$ cat src/rtl/xnor_serial_8bit.sv
// xnor_serial_8bit
//   Bit-serial XNOR (bitwise equality) of two operand streams. The streams
//   arrive LSB first, one bit pair per accepted beat. After WIDTH beats the
//   full mask is presented in parallel, together with an all-equal flag and
//   a one-cycle done pulse.
//
// Ports
//   clk      clock, all state changes on the rising edge
//   rst      synchronous reset, active-high
//   inStart  begin a new word (honoured only in IDLE)
//   inValid  inA/inB bit pair is valid (honoured only in ACCUM)
//   inA      serial operand A bit, LSB first
//   inB      serial operand B bit, LSB first
//   outY     registered XNOR mask of the last completed word
//   outEq    registered, 1 when every bit of outY is 1
//   outDone  one-cycle pulse, outY/outEq updated this cycle
//   outBusy  1 in ACCUM and DONE, 0 in IDLE
//
// state | meaning
// ------+-------------------------------------------------------------
// IDLE  | waiting for inStart; clears counter and mask on start
// ACCUM | accepting one bit pair per valid beat until WIDTH are in
// DONE  | single cycle, new outY/outEq visible with outDone high

module xnor_serial_8bit #(
  parameter int WIDTH = 8
) (
  input  logic             clk,
  input  logic             rst,
  input  logic             inStart,
  input  logic             inValid,
  input  logic             inA,
  input  logic             inB,
  output logic [WIDTH-1:0] outY,
  output logic             outEq,
  output logic             outDone,
  output logic             outBusy
);

  localparam int CW = $clog2(WIDTH);

  typedef enum logic [1:0] {
    IDLE  = 2'd0,
    ACCUM = 2'd1,
    DONE  = 2'd2
  } state_t;

  state_t           state;
  state_t           state_nxt;
  logic [CW-1:0]    count;
  logic [WIDTH-1:0] mask;
  logic [WIDTH-1:0] mask_nxt;
  logic             start_word;
  logic             accept;
  logic             last_beat;

  assign last_beat = (count == CW'(WIDTH - 1));

  // The finishing beat's bit is merged combinationally so outY can be
  // loaded with the complete mask on the same edge that accepts it.
  always_comb begin
    mask_nxt        = mask;
    mask_nxt[count] = ~(inA ^ inB);
  end

  always_comb begin
    state_nxt  = state;
    start_word = 1'b0;
    accept     = 1'b0;
    outBusy    = 1'b0;
    case (state)
      IDLE: begin
        if (inStart) begin
          start_word = 1'b1;
          state_nxt  = ACCUM;
        end
      end
      ACCUM: begin
        outBusy = 1'b1;
        if (inValid) begin
          accept = 1'b1;
          if (last_beat) state_nxt = DONE;
        end
      end
      DONE: begin
        outBusy   = 1'b1;
        state_nxt = IDLE;
      end
      default: state_nxt = IDLE;
    endcase
  end

  always_ff @(posedge clk) begin
    if (rst) begin
      state   <= IDLE;
      count   <= '0;
      mask    <= '0;
      outY    <= '0;
      outEq   <= 1'b0;
      outDone <= 1'b0;
    end else begin
      state   <= state_nxt;
      outDone <= 1'b0;
      if (start_word) begin
        count <= '0;
        mask  <= '0;
      end
      if (accept) begin
        mask  <= mask_nxt;
        count <= count + CW'(1);
        if (last_beat) begin
          outY    <= mask_nxt;
          outEq   <= &mask_nxt;
          outDone <= 1'b1;
        end
      end
    end
  end

endmodule

$ cat config.mk
export PLATFORM = asap7
export DESIGN_NAME = xnor_serial_8bit
export DESIGN_NICKNAME = d
export VERILOG_FILES = /design/src/rtl/xnor_serial_8bit.sv
export SDC_FILE = /design/constraint.sdc
export NUM_CORES = 1
export LEC_CHECK = 0
export BUFFER_PORTS_ARGS = -buffer_cell BUFx2_ASAP7_75t_R
export CAP_MARGIN = 40
export CORE_ASPECT_RATIO = 1.4
export CORE_MARGIN = 1
export CORE_UTILIZATION = 50
export CORNER = TC
export CTS_CLUSTER_DIAMETER = 15
export DETAILED_ROUTE_END_ITERATION = 10
export MAX_ROUTING_LAYER = M5
export PLACE_DENSITY = 0.82
export SLEW_MARGIN = 0
export SYNTH_ARGS = -nofsm -noshare
export SYNTH_HDL_FRONTEND = slang
export SYNTH_SLANG_ARGS = --single-unit
export TNS_END_PERCENT = 50
$ cat constraint.sdc
# times in ps, capacitances in fF
create_clock -name clk -period 300 [get_ports clk]
set_clock_uncertainty 20 [all_clocks]
set_input_delay 30 -clock clk [delete_from_list [all_inputs] [get_ports clk]]
set_output_delay 30 -clock clk [all_outputs]
set_load 2 [all_outputs]
==> impl.org, run 1 <==
** Outcome
- Run status :: finished clean

** Hold path
- The worst hold path belongs to the class in -> reg.
- Origin of the worst min-delay path :: rst
- Along the worst hold path, the cell count comes to 4.
- The worst hold path terminates at mask[0].

** Timing
- Setup WS post-layout :: 22.4 ps
- Setup violations remaining at the end of the flow were counted as 0.
- Period utilisation layout :: 92.5%
- The total count of hold-check failures in the final report came to 0.
- Worst-margin pin slew :: 94.1 ps
- Worst slew margin relative to its limit :: 70.6%
- Final critical delay including setup and external delays :: 278 ps
- Fmax :: 3600 MHz
- Final Max Slew Viols :: 0
- Setup repair after global routing left no endpoint under its margin.
- Final Hold Slack :: 1.99 ps
- After routing, the total negative slack on setup checks comes to 0 ps.

** Finish
- At the end of the flow, the number of nets in the layout was 169.
- The number of antenna diodes in the final layout is 0.
- Area delta synth->final :: 15.1%
- Cells fill 61.1% of the core in the end.
- Cells with a size suffix above 1 make up 35.8% of the layout.

** Floorplanning
- The floorplan step set the die height to 9.06 um.
- The die covers 63.8 um^2.
- The initial utilization of the core area, before any placement, comes to 53.1%.
- In this run the core area contains 25 standard-cell rows.
- After floorplanning, the core was sized to cover 33.5 um^2.
- The die is 7.04 um wide.
- I/O Pins :: 17

** Clock tree
- Count of hold buffers inserted by post-cts repair :: 3
- No sink is reached through more buffers than the 2 on the longest clock path.
- Clk pin slew, worst setup/hold paths :: 41 ps
- Clock insertion delay at the later pin of the skew report :: 49 ps
- CTS tree :: built
- Post-CTS Setup Repair Bufs :: 0
- Maximum level of the CTS H-tree :: 1
- The clock drives 23 sinks.
- Counting the buffers created by CTS gives 3.
- Post-cts sizing count :: 0
- In this run the clock root is driven by a BUFx2.

** Setup path
- STA classifies the critical path endpoint as a flip-flop.
- The number of buffers and inverters on the critical path is 0.
- The largest single stage delay on the critical path is 94 ps.
- Cells along the critical path :: OR3x2 -> NAND2x1 -> AND5x1 -> AO32x2
- Depth of the worst register-to-register path :: 4
- Of all nets on the critical path, the largest fanout is 11.
- Terminus of the critical flop-to-flop path :: outEq
- Critical path arrival :: 299 ps
- By startpoint and endpoint, the worst setup path is classified as reg -> reg.
- Launching point of the worst reg2reg path :: count[0]
- Grouping stages by cell kind, the critical path spends the most delay in simple AND/OR/NAND/NOR gates.
- CP required :: 322 ps
- For this design, the slowest cell found on the critical path is DFFHQNx1.
- CP startpoint kind :: flip-flop
- Setup slack on the worst reg-to-reg path comes out at 22 ps.

** Synthesis
- Yosys instantiated no cell more often than DFFHQNx1.
- Synth top area cells :: DFFHQNx1 38%, AO21x1 8.4%, AOI21x1 5.2%
- In this run the mean area of a mapped cell was 0.124 um^2.
- Post-synthesis sequential area ratio :: 37.7%
- Post-synth top cells :: 23 x DFFHQNx1, 20 x INVx1, 17 x AO21x1
- For this run, the number of Yosys warnings is 1.
- Number of synthesized register bits :: 23
- Synthesis produced a netlist with a net count of 149.
- Library cells used by synthesis :: 31
- In the synthesized netlist the dominant register cell turns out to be DFFHQNx1.
- Synthesized area :: 17.8 um^2
- Synthesis handed over a netlist of 143 instances.
- The share of synthesized area in the top cell type comes to 37.7%.
- Post-synthesis async set-or-reset flop share :: 0%
- The synthesized design spends more area on one cell type than any other, namely DFFHQNx1.

** Placement
- At the end of routability-driven placement, the weighted congestion stood at 0.540.
- Number of buffers inserted by port buffering :: 16
- Prior to clock tree synthesis, the placed netlist has a worst setup slack of 23.9 ps.
- HPWL reported at the end of detailed placement :: 234 um

** Global route
- The first global-routing pass estimated 519 um of wire.
- Entering global routing, the biggest net connects 20 pins.
- Across every metal layer, demand over resource in global routing totals 8.12%.
- For this run the aggregate overflow at the end of global routing stands at 0.
- The number of global-route vias before repair is 1193.

** Detailed routing
- Iteration count of the initial detailed-routing pass :: 3
- Overall via count from detail_route :: 1262
- Number of DRC violations after detailed-routing iteration 0 :: 21
- Vias per cell :: 5.95
- After detailed routing, the average wire length per cell comes to 1.44 um.
- Routed WL :: 305 um
- ANT nets after route :: 0
- # DRC :: 0

** Power and ir drop
- The analysis attributes to cell leakage a power of 19.2 nW.
- Dividing total power by cell area gives a power density of 7910 nW/um^2.
- IR drop worst, VDD :: 0.00418 V

** Flow run
- The tool flagged a number of max-cap violations equal to 0.
==> worst max path at each step <==
stage / start / slack (ps) / cells after the start / end
6_report: count[0] / 22 / 4 / outEq
3_3_place_gp: count[0] / 26 / 4 / outEq
4_1_cts: count[0] / 24 / 4 / outEq
5_1_grt: count[0] / 16 / 5 / outEq
2_1_floorplan: state[0] / 53 / 5 / outEq
3_5_place_dp: count[0] / 24 / 4 / outEq
==> metal layers <==
| metal | vias up | GRT usage, % | routed length (um) |
|---|---|---|---|
| M7 | - | - | 0 |
| M6 | 0 | - | 0 |
| M5 | 0 | 2.62 | 12 |
| M4 | 11 | 1.50 | 21 |
| M3 | 64 | 13.6 | 161 |
| M2 | 668 | 12.4 | 109 |
| M1 | 519 | - | - |
==> flip-flops by register name, summed over array words and instances, names as in the netlist <==
register	count
state	2
outEq	1
outY	8
outDone	1
mask	8
count	3
==> where the power goes <==
group / switching [mW] / internal (mW)
Sequential: 0.00137 / 0.0908
Clock: 0.0278 / 0.0243
Combinational: 0.0105 / 0.00718
==> worst reg2reg max path: stages (launching register included) <==
cell      delay [ps]
DFFHQNx1          94
OR3x2             64
NAND2x1           19
AND5x1            43
AO32x2            30
==> through the flow <==
stage / cells / cell area, um^2 / power, mW
floorplan: 143 / 17.8 / 0.111
global placement: 205 / 19.8 / 0.113
detailed placement: 205 / 19.8 / 0.113
CTS: 212 / 20.5 / 0.163
global route: 212 / 20.5 / 0.165
finish: 212 / 20.5 / 0.162
==> logic make-up (layout without fill, tap and decap cells) <==
| family | Yosys count | count (layout) | share of synthesized area [%] |
|---|---|---|---|
| buf+inv | 31 | 50 | 11.2 |
| simple gates | 43 | 43 | 22.8 |
| xor+xnor | 3 | 3 | 2.87 |
| flops | 23 | 23 | 37.7 |
| compound gates | 43 | 43 | 25.5 |
==> layout make-up <==
| type | count | area, um^2 |
|---|---|---|
| Fill cell | 194 | 13.0 |
| Sequential cell | 23 | 6.71 |
| Clock buffer | 4 | 0.423 |
| Inverter | 23 | 1.06 |
| Tap cell | 50 | 1.46 |
| Multi-Input combinational cell | 89 | 9.10 |
| Timing Repair Buffer | 23 | 1.74 |
==> placed cells by master, fill, tap and decap left out <==
| cell type | n |
|---|---|
| OA211x2 | 8 |
| DFFHQNx1 | 23 |
| AND4x1 | 5 |
| AND2x2 | 7 |
| AO32x2 | 1 |
| BUFx2 | 22 |
| OA21x2 | 3 |
| NAND2x2 | 1 |
| OR3x1 | 6 |
| AO21x1 | 17 |
| NOR2x1 | 3 |
| BUFx10 | 1 |
| INVx1 | 20 |
| OR2x2 | 3 |
| XNOR2x1 | 1 |
| OR5x1 | 1 |
| XOR2x2 | 1 |
| AO22x1 | 3 |
| AOI21x1 | 8 |
| AO21x2 | 2 |
| BUFx3 | 4 |
| AND3x1 | 5 |
| AOI22x1 | 1 |
| NOR2x2 | 1 |
| INVx2 | 2 |
| AND5x1 | 2 |
| INVx3 | 1 |
| XOR2x1 | 1 |
| NAND2x1 | 8 |
| OR3x2 | 1 |
Note: power is estimated with default switching activity, not from simulation.
==> run 2, diff against run 1 <==
--- a/config.mk
+++ b/config.mk
@@ -11,6 +11,7 @@
 export CORE_MARGIN = 1
 export CORE_UTILIZATION = 50
 export CORNER = TC
+export CTS_BUF_LIST = BUFx4_ASAP7_75t_R
 export CTS_CLUSTER_DIAMETER = 15
 export DETAILED_ROUTE_END_ITERATION = 10
 export MAX_ROUTING_LAYER = M5
==> run 2 against run 1 <==
Count of clock-buffer cells in the layout down 1. Via count down 1.4%. Non-clock buffer count unchanged. Worst setup slack better by 3.0 ps. Die area unchanged. Worst hold slack better by 2.0 ps. Maximum frequency up 1.1%. Critical path type unchanged.
==> impl.org, run 2 (synthesis gave the netlist of run 1 again) <==
** Outcome
- Run status :: finished clean

** Clock tree
- The buffer levels on the longest clock path is 2 (unchanged).
- Maximum level of the CTS H-tree :: 1 (unchanged)
- TritonCTS built the clock tree.
- The total setup buffers inserted after CTS was 0 (unchanged).
- CTS placed an instance of BUFx4 at the clock tree root.
- The number of clock sinks seen by CTS was 23 (unchanged).
- Clock insertion delay at the later pin of the skew report :: 53 ps (+4 ps)
- The number of buffers created by CTS was 3 (unchanged).
- The clock-pin slew on the worst setup and hold paths is 25 ps (-16 ps).

** Timing
- The clock period minus worst slack came to 275 ps (-2.98 ps).
- Fmax :: 3640 MHz (+1.1%)
- Unrepaired setup endpoints after global routing :: no
- The worst setup slack after layout is 25.4 ps (+2.98 ps).
- The final count of negative-setup-slack endpoints was 0 (unchanged).
- Number of endpoints with negative hold slack in the final report :: 0 (unchanged)
- The headroom to the max-slew limit was 70.6% (about the same).
- Worst-margin pin slew :: 94.2 ps (+0.0961 ps)
- The fraction of the cycle the final worst path needs is 91.5% (-0.99 points).
- The final setup TNS was 0 ps (unchanged).
- Final Max Slew Viols :: 0 (unchanged)

** Detailed routing
- The average vias per placed instance came to 5.87 (-1.4%).
- # DRC :: 0 (unchanged)
- Number of DRC violations after detailed-routing iteration 0 :: 27 (+29%)
- Overall via count from detail_route :: 1244 (-1.4%)
- Iteration count of the initial detailed-routing pass :: 3 (unchanged)
- The detailed-route wire length is 304 um (-0.33%).
- Amount of wire on M3 after detailed routing :: 162 um (+0.62%)
- Per-cell routed wire length :: 1.43 um (-0.33%)
- The number of antenna-violating nets in the routed design came to 0 (unchanged).
- The M2 layer wirelength in the final routing came to 107 um (-1.8%).
- The wire length on M4 came to 21 um (unchanged).

** Placement
- The cell area after placement came to 19.8 um^2 (unchanged).
- The placer's final routability congestion estimate is 0.540 (unchanged).
- Pre-CTS setup slack :: 23.9 ps (unchanged)
- HPWL reported at the end of detailed placement :: 234 um (unchanged)
- Number of buffers inserted by port buffering :: 16 (unchanged)

** Global route
- Largest net degree at the start of global routing :: 20 (unchanged)
- All-Layer GR Usage :: 8.09% (-0.030 points)
- Vias in the first global route :: 1188 (-0.42%)
- First-pass GRT wire length :: 514 um (-0.96%)
- Congestion Overflow GR :: 0 (unchanged)

** Power and ir drop
- Switching power as a share of total power :: 25.2% (+0.71 points)
- Share of power burned in registers :: 58.9% (+2.0 points)
- The total internal power was 0.117 mW (-4.0%).
- The highest ir drop seen on vdd is 0.00265 V (-37%).
- Share of power burned in the clock network :: 29.8% (-2.4 points)
- The power density over the cells was 7680 nW/um^2 (-2.8%).
- The sum of internal, switching and leakage power is 0.157 mW (-3.1%).
- Static leakage power :: 19.1 nW (-0.53%)
- The net switching power figure came to 0.0396 mW (-0.34%).
- Combinational Power Share :: 11.3% (+0.4 points)

** Setup path
- The data required time at the worst endpoint is 324 ps (+3 ps).
- Biggest fanout along the worst timing path :: 11 (unchanged)
- The critical path is of the reg -> reg type.
- Type of element capturing the critical path :: flip-flop
- Critical path arrival :: 299 ps (about the same)
- The worst setup path is launched from a flip-flop.

** Finish
- Number of nets in the final layout :: 169 (unchanged)
- Largest registers :: mask x8, outY x8, count x3
- Final core utilization :: 60.9% (-0.17 points)
- The total non-filler cell area in the finished layout was 20.4 um^2 (-0.28%).
- Most common library cell in the layout ignoring fill and taps :: DFFHQNx1
- The layout cell share with drive strength beyond 1 is 35.8% (unchanged).
- Number of inserted diodes :: 0 (unchanged)
- The area growth from synthesis to layout is 14.7%.
- Most frequent cells in the layout :: 23 x DFFHQNx1, 20 x INVx1, 19 x BUFx2, 17 x AO21x1

** Floorplanning
- The core footprint came to 33.5 um^2 (unchanged).
- The floorplan row count came to 25 (unchanged).
- I/O Pins :: 17 (unchanged)
- The die boundary height came to 9.06 um (unchanged).
- Initial cell density of the core :: 53.1% (unchanged)
- The floorplan die width came to 7.04 um (unchanged).
- Die Footprint :: 63.8 um^2 (unchanged)

** Hold path
- Hold Path Class :: in -> reg

** Flow run
- The total of max-cap violations is 0 (unchanged).
## run 2: changes by cell type in the layout (fill, tap and decap cells not counted)
cell,previous run,this run
BUFx2,22,19
BUFx4,0,3
BUFx10,1,0
INVx2,2,3
## run 2: final cells by class
| class | count | area [um^2] |
|---|---|---|
| Fill cell | 193 | 13.1 |
| Multi-Input combinational cell | 89 | 9.10 |
| Sequential cell | 23 | 6.71 |
| Timing Repair Buffer | 23 | 1.74 |
| Tap cell | 50 | 1.46 |
| Inverter | 23 | 1.06 |
| Clock buffer | 3 | 0.306 |
| Clock inverter | 1 | 0.0583 |
## run 2: worst max-delay path, stage by stage (launching register included)
cell	delay, ps
DFFHQNx1	90
OR3x2	63
NAND2x1	19
AND5x1	43
AO32x2	30
## run 2: timing repair
| action | in CTS | in global routing |
|---|---|---|
| resized for setup | 0 | 0 |
| endpoints found under the hold margin | 8 | 0 |
| hold buffers | 3 | 0 |
## run 2: through the flow
step,instances,hold WS (ps)
2_1_floorplan,143,37.4
3_3_place_gp,205,42.1
4_1_cts,212,3.50
6_report,212,3.96
5_1_grt,212,3.42
3_5_place_dp,205,42.8
## run 2: path summary, 6_finish.rpt
| path | start | end | slack [ps] | cells after the start |
|---|---|---|---|---|
| min reg2reg | mask[1] | mask[1] | 47 | 2 |
| max | count[0] | outEq | 25 | 4 |
| max reg2reg | count[0] | outEq | 25 | 4 |
| min | rst | count[0] | 4 | 4 |
## run 2: metal layers
metal	vias up	part of all wire (%)	GRT usage, %
M7	-	0	-
M6	0	0	-
M5	0	3.9	2.82
M2	655	35	12.1
M4	11	6.9	1.30
M3	59	53	13.8
M1	519	-	-
## run 2: power groups by stage
stage / Sequential [mW] / Combinational (mW) / Clock [mW]
final: 0.0925 / 0.0177 / 0.0468
after floorplan: 0.0956 / 0.0150 / 0
after CTS: 0.0925 / 0.0177 / 0.0475
after detailed placement: 0.0964 / 0.0169 / 0
after global placement: 0.0963 / 0.0167 / 0
after global routing: 0.0926 / 0.0185 / 0.0493
==> run 3, diff against run 2 <==
--- a/config.mk
+++ b/config.mk
@@ -16,6 +16,7 @@
 export DETAILED_ROUTE_END_ITERATION = 10
 export MAX_ROUTING_LAYER = M5
 export PLACE_DENSITY = 0.82
+export REMOVE_ABC_BUFFERS = 1
 export SLEW_MARGIN = 0
 export SYNTH_ARGS = -nofsm -noshare
 export SYNTH_HDL_FRONTEND = slang
==> run 3 against run 2 <==
Design area rose by 0.21%. Die area did not move. Worst hold slack improved by 1.5 ps.
==> impl.org, run 3 (synthesis gave the netlist of run 1 again) <==
** Outcome
- The run finished with clean final reports.

** Clock tree
- Post-CTS Setup Repair Bufs :: 0 (unchanged)
- Clock insertion delay at the later pin of the skew report :: 53 ps (about the same)
- The number of clock sinks seen by CTS was 23 (unchanged).
- The number of levels the H-tree was split into was 1 (unchanged).
- Clk pin slew, worst setup/hold paths :: 25 ps (about the same)
- The buffer levels on the longest clock path came to 2 (unchanged).
- Cell at the root of the clock tree :: BUFx4
- TritonCTS built the clock tree.
- The number of buffers created by CTS is 3 (unchanged).
- The number of gates given a new drive strength after cts is 0 (unchanged).
- Count of hold buffers inserted by post-cts repair :: 3 (unchanged)

** Setup path
- In this run the critical register-to-register path is launched from count[0].
- The worst setup path is captured at a flip-flop.
- The worst setup path is launched from a flip-flop.
- Worst Path Class, Setup :: reg -> reg
- Highest-delay cell along the critical path :: DFFHQNx1
- Biggest fanout along the worst timing path :: 11 (unchanged)
- Traced cell by cell, the critical path runs through INVx2 -> OR3x1 -> AOI21x1 -> AND5x1 -> AO32x2.
- Worst setup slack for register-to-register paths :: 23 ps (-2 ps)
- Crit path launch :: count[0]
- Depth of the worst register-to-register path :: 5 (+1)
- CP required :: 321 ps (-3 ps)
- Largest stage delay on the critical path :: 95 ps (+5 ps)
- Critical path arrival :: 298 ps (about the same)
- The critical path ends at outEq.
- Terminus of the critical flop-to-flop path :: outEq

** Power and ir drop
- Share of power burned in the clock network :: 31.4% (+1.6 points)
- Power, Total :: 0.160 mW (+2.2%)
- P_int :: 0.122 mW (+4.2%)
- Share of power burned in registers :: 57.7% (-1.2 points)
- Switching power as a share of total power :: 23.7% (-1.5 points)
- The highest ir drop seen on vdd is 0.00467 V (+76%).
- The net switching power figure is 0.0381 mW (-3.8%).
- The combinational group share of total power was 11.0% (-0.3 points).
- Areal power density over the cells :: 7840 nW/um^2 (+2.0%)
- Static leakage power :: 19.2 nW (+0.36%)

** Detailed routing
- The wire length per cell after detailed routing came to 1.37 um (-4.3%).
- The number of vias in the routed layout came to 1235 (-0.72%).
- Vias per cell :: 5.83 (-0.72%)
- The number of antenna-violating nets in the routed design came to 0 (unchanged).
- The initial DRC count came to 28 (+3.7%).
- # DRC :: 0 (unchanged)
- Routed WL :: 291 um (-4.3%)
- Iteration count of the initial detailed-routing pass :: 4 (+1)

** Floorplanning
- The floorplan row count was 25 (unchanged).
- The die boundary height is 9.06 um (unchanged).
- The floorplan die width was 7.04 um (unchanged).
- I/O Pins :: 17 (unchanged)
- Core ar. :: 33.5 um^2 (unchanged)
- The initial cell density of the core was 53.1% (unchanged).
- The total die area is 63.8 um^2 (unchanged).

** Timing
- Aggregate negative setup slack :: 0 ps (unchanged)
- Number of endpoints with negative hold slack in the final report :: 0 (unchanged)
- The clock period minus worst slack is 277 ps (+1.91 ps).
- Worst-margin pin slew :: 98.2 ps (+3.99 ps)
- Setup repair after global routing left no endpoint under its margin.
- Count of endpoints failing setup in the final report :: 0 (unchanged)
- Final Max Slew Viols :: 0 (unchanged)
- Worst slew margin relative to its limit :: 69.3% (-1.2 points)
- The fraction of the cycle the final worst path needs came to 92.2% (+0.64 points).
- The highest clock rate was 3620 MHz (-0.69%).

** Global route
- All-Layer GR Usage :: 7.67% (-0.42 points)
- First-pass GRT wire length :: 493 um (-4.1%)
- Largest net degree at the start of global routing :: 20 (unchanged)
- The overflow left after global routing is 0 (unchanged).
- The number of global-route vias before repair was 1232 (+3.7%).

** Finish
- Most frequent cells in the layout :: 23 x DFFHQNx1, 20 x INVx1, 19 x BUFx2, 17 x AO21x1
- The antenna diode count is 0 (unchanged).
- The library cell used most frequently in the layout, excluding fill and tap cells, is DFFHQNx1.
- The total non-filler cell area in the finished layout was 20.5 um^2 (+0.21%).
- Final core utilization :: 61.0% (+0.13 points)
- The layout cell share with drive strength beyond 1 was 35.8% (unchanged).
- Relative to the synthesized area, the layout overhead comes to 15.0%.
- Largest registers :: mask x8, outY x8, count x3
- Number of nets in the final layout :: 169 (unchanged)

** Placement
- The cell area after placement is 19.8 um^2 (unchanged).
- Final weighted congestion of routability-driven global placement :: 0.533 (-1.4%)
- The count of input and output buffers is 16 (unchanged).
- HPWL reported at the end of detailed placement :: 231 um (-1.5%)

** Flow run
- The total of max-cap violations came to 0 (unchanged).

** Hold path
- Hold Path Class :: in -> reg
[run 3: cell types whose count changed in the layout (fill, tap and decap cells not counted), sizes merged]
cell,previous run,this run
BUF,26,27
INV,24,23
[run 3: worst min path at each step]
| stage | startpoint | to | slack [ps] | depth (start not counted) |
|---|---|---|---|---|
| 2_1_floorplan | rst | count[1] | 5 | 1 |
| 3_3_place_gp | rst | count[2] | 42 | 2 |
| 3_5_place_dp | rst | count[1] | 43 | 2 |
| 4_1_cts | inStart | state[0] | 5 | 3 |
| 5_1_grt | inStart | state[0] | 6 | 3 |
| 6_report | inStart | state[0] | 5 | 3 |
[run 3: power by group through the flow]
stage	sequential [mW]	combinational (mW)	clock (mW)
6_report	0.0925	0.0176	0.0503
4_1_cts	0.0925	0.0175	0.0510
5_1_grt	0.0926	0.0183	0.0531
2_1_floorplan	0.0963	0.0119	0
3_5_place_dp	0.0964	0.0168	0
3_3_place_gp	0.0963	0.0167	0
[run 3: metrics by stage]
| step | instances | hold WS, ps | worst slack (ps) |
|---|---|---|---|
| global placement | 205 | 42.2 | 28.9 |
| finish | 212 | 5.43 | 23.4 |
| global route | 212 | 6.42 | 15.0 |
| CTS | 212 | 5.48 | 26.4 |
| floorplan | 135 | 4.71 | -16.5 |
| detailed placement | 205 | 43.0 | 25.9 |
[run 3: cell type report]
| cell class | count | area, um^2 |
|---|---|---|
| Multi-Input combinational cell | 89 | 9.10 |
| Tap cell | 50 | 1.46 |
| Sequential cell | 23 | 6.71 |
| Timing Repair Buffer | 23 | 1.74 |
| Fill cell | 180 | 13.1 |
| Clock buffer | 4 | 0.408 |
| Inverter | 23 | 1.06 |
[run 3: worst max-delay path, delay by kind of cell, from the launching register on]
family / cells / cell delay (ps)
buf+inv: 1 / 26
simple gates: 2 / 76
compound gates: 2 / 47
flops: 1 / 95
[run 3: layer usage]
metal  GRT usage [%]  vias to the layer above  wire length, um
M7                 -                        -                0
M6                 -                        0                0
M5              1.81                        0                6
M4              1.37                        7               15
M3              13.6                       46              160
M2              11.5                      663              109
M1                 -                      519                -
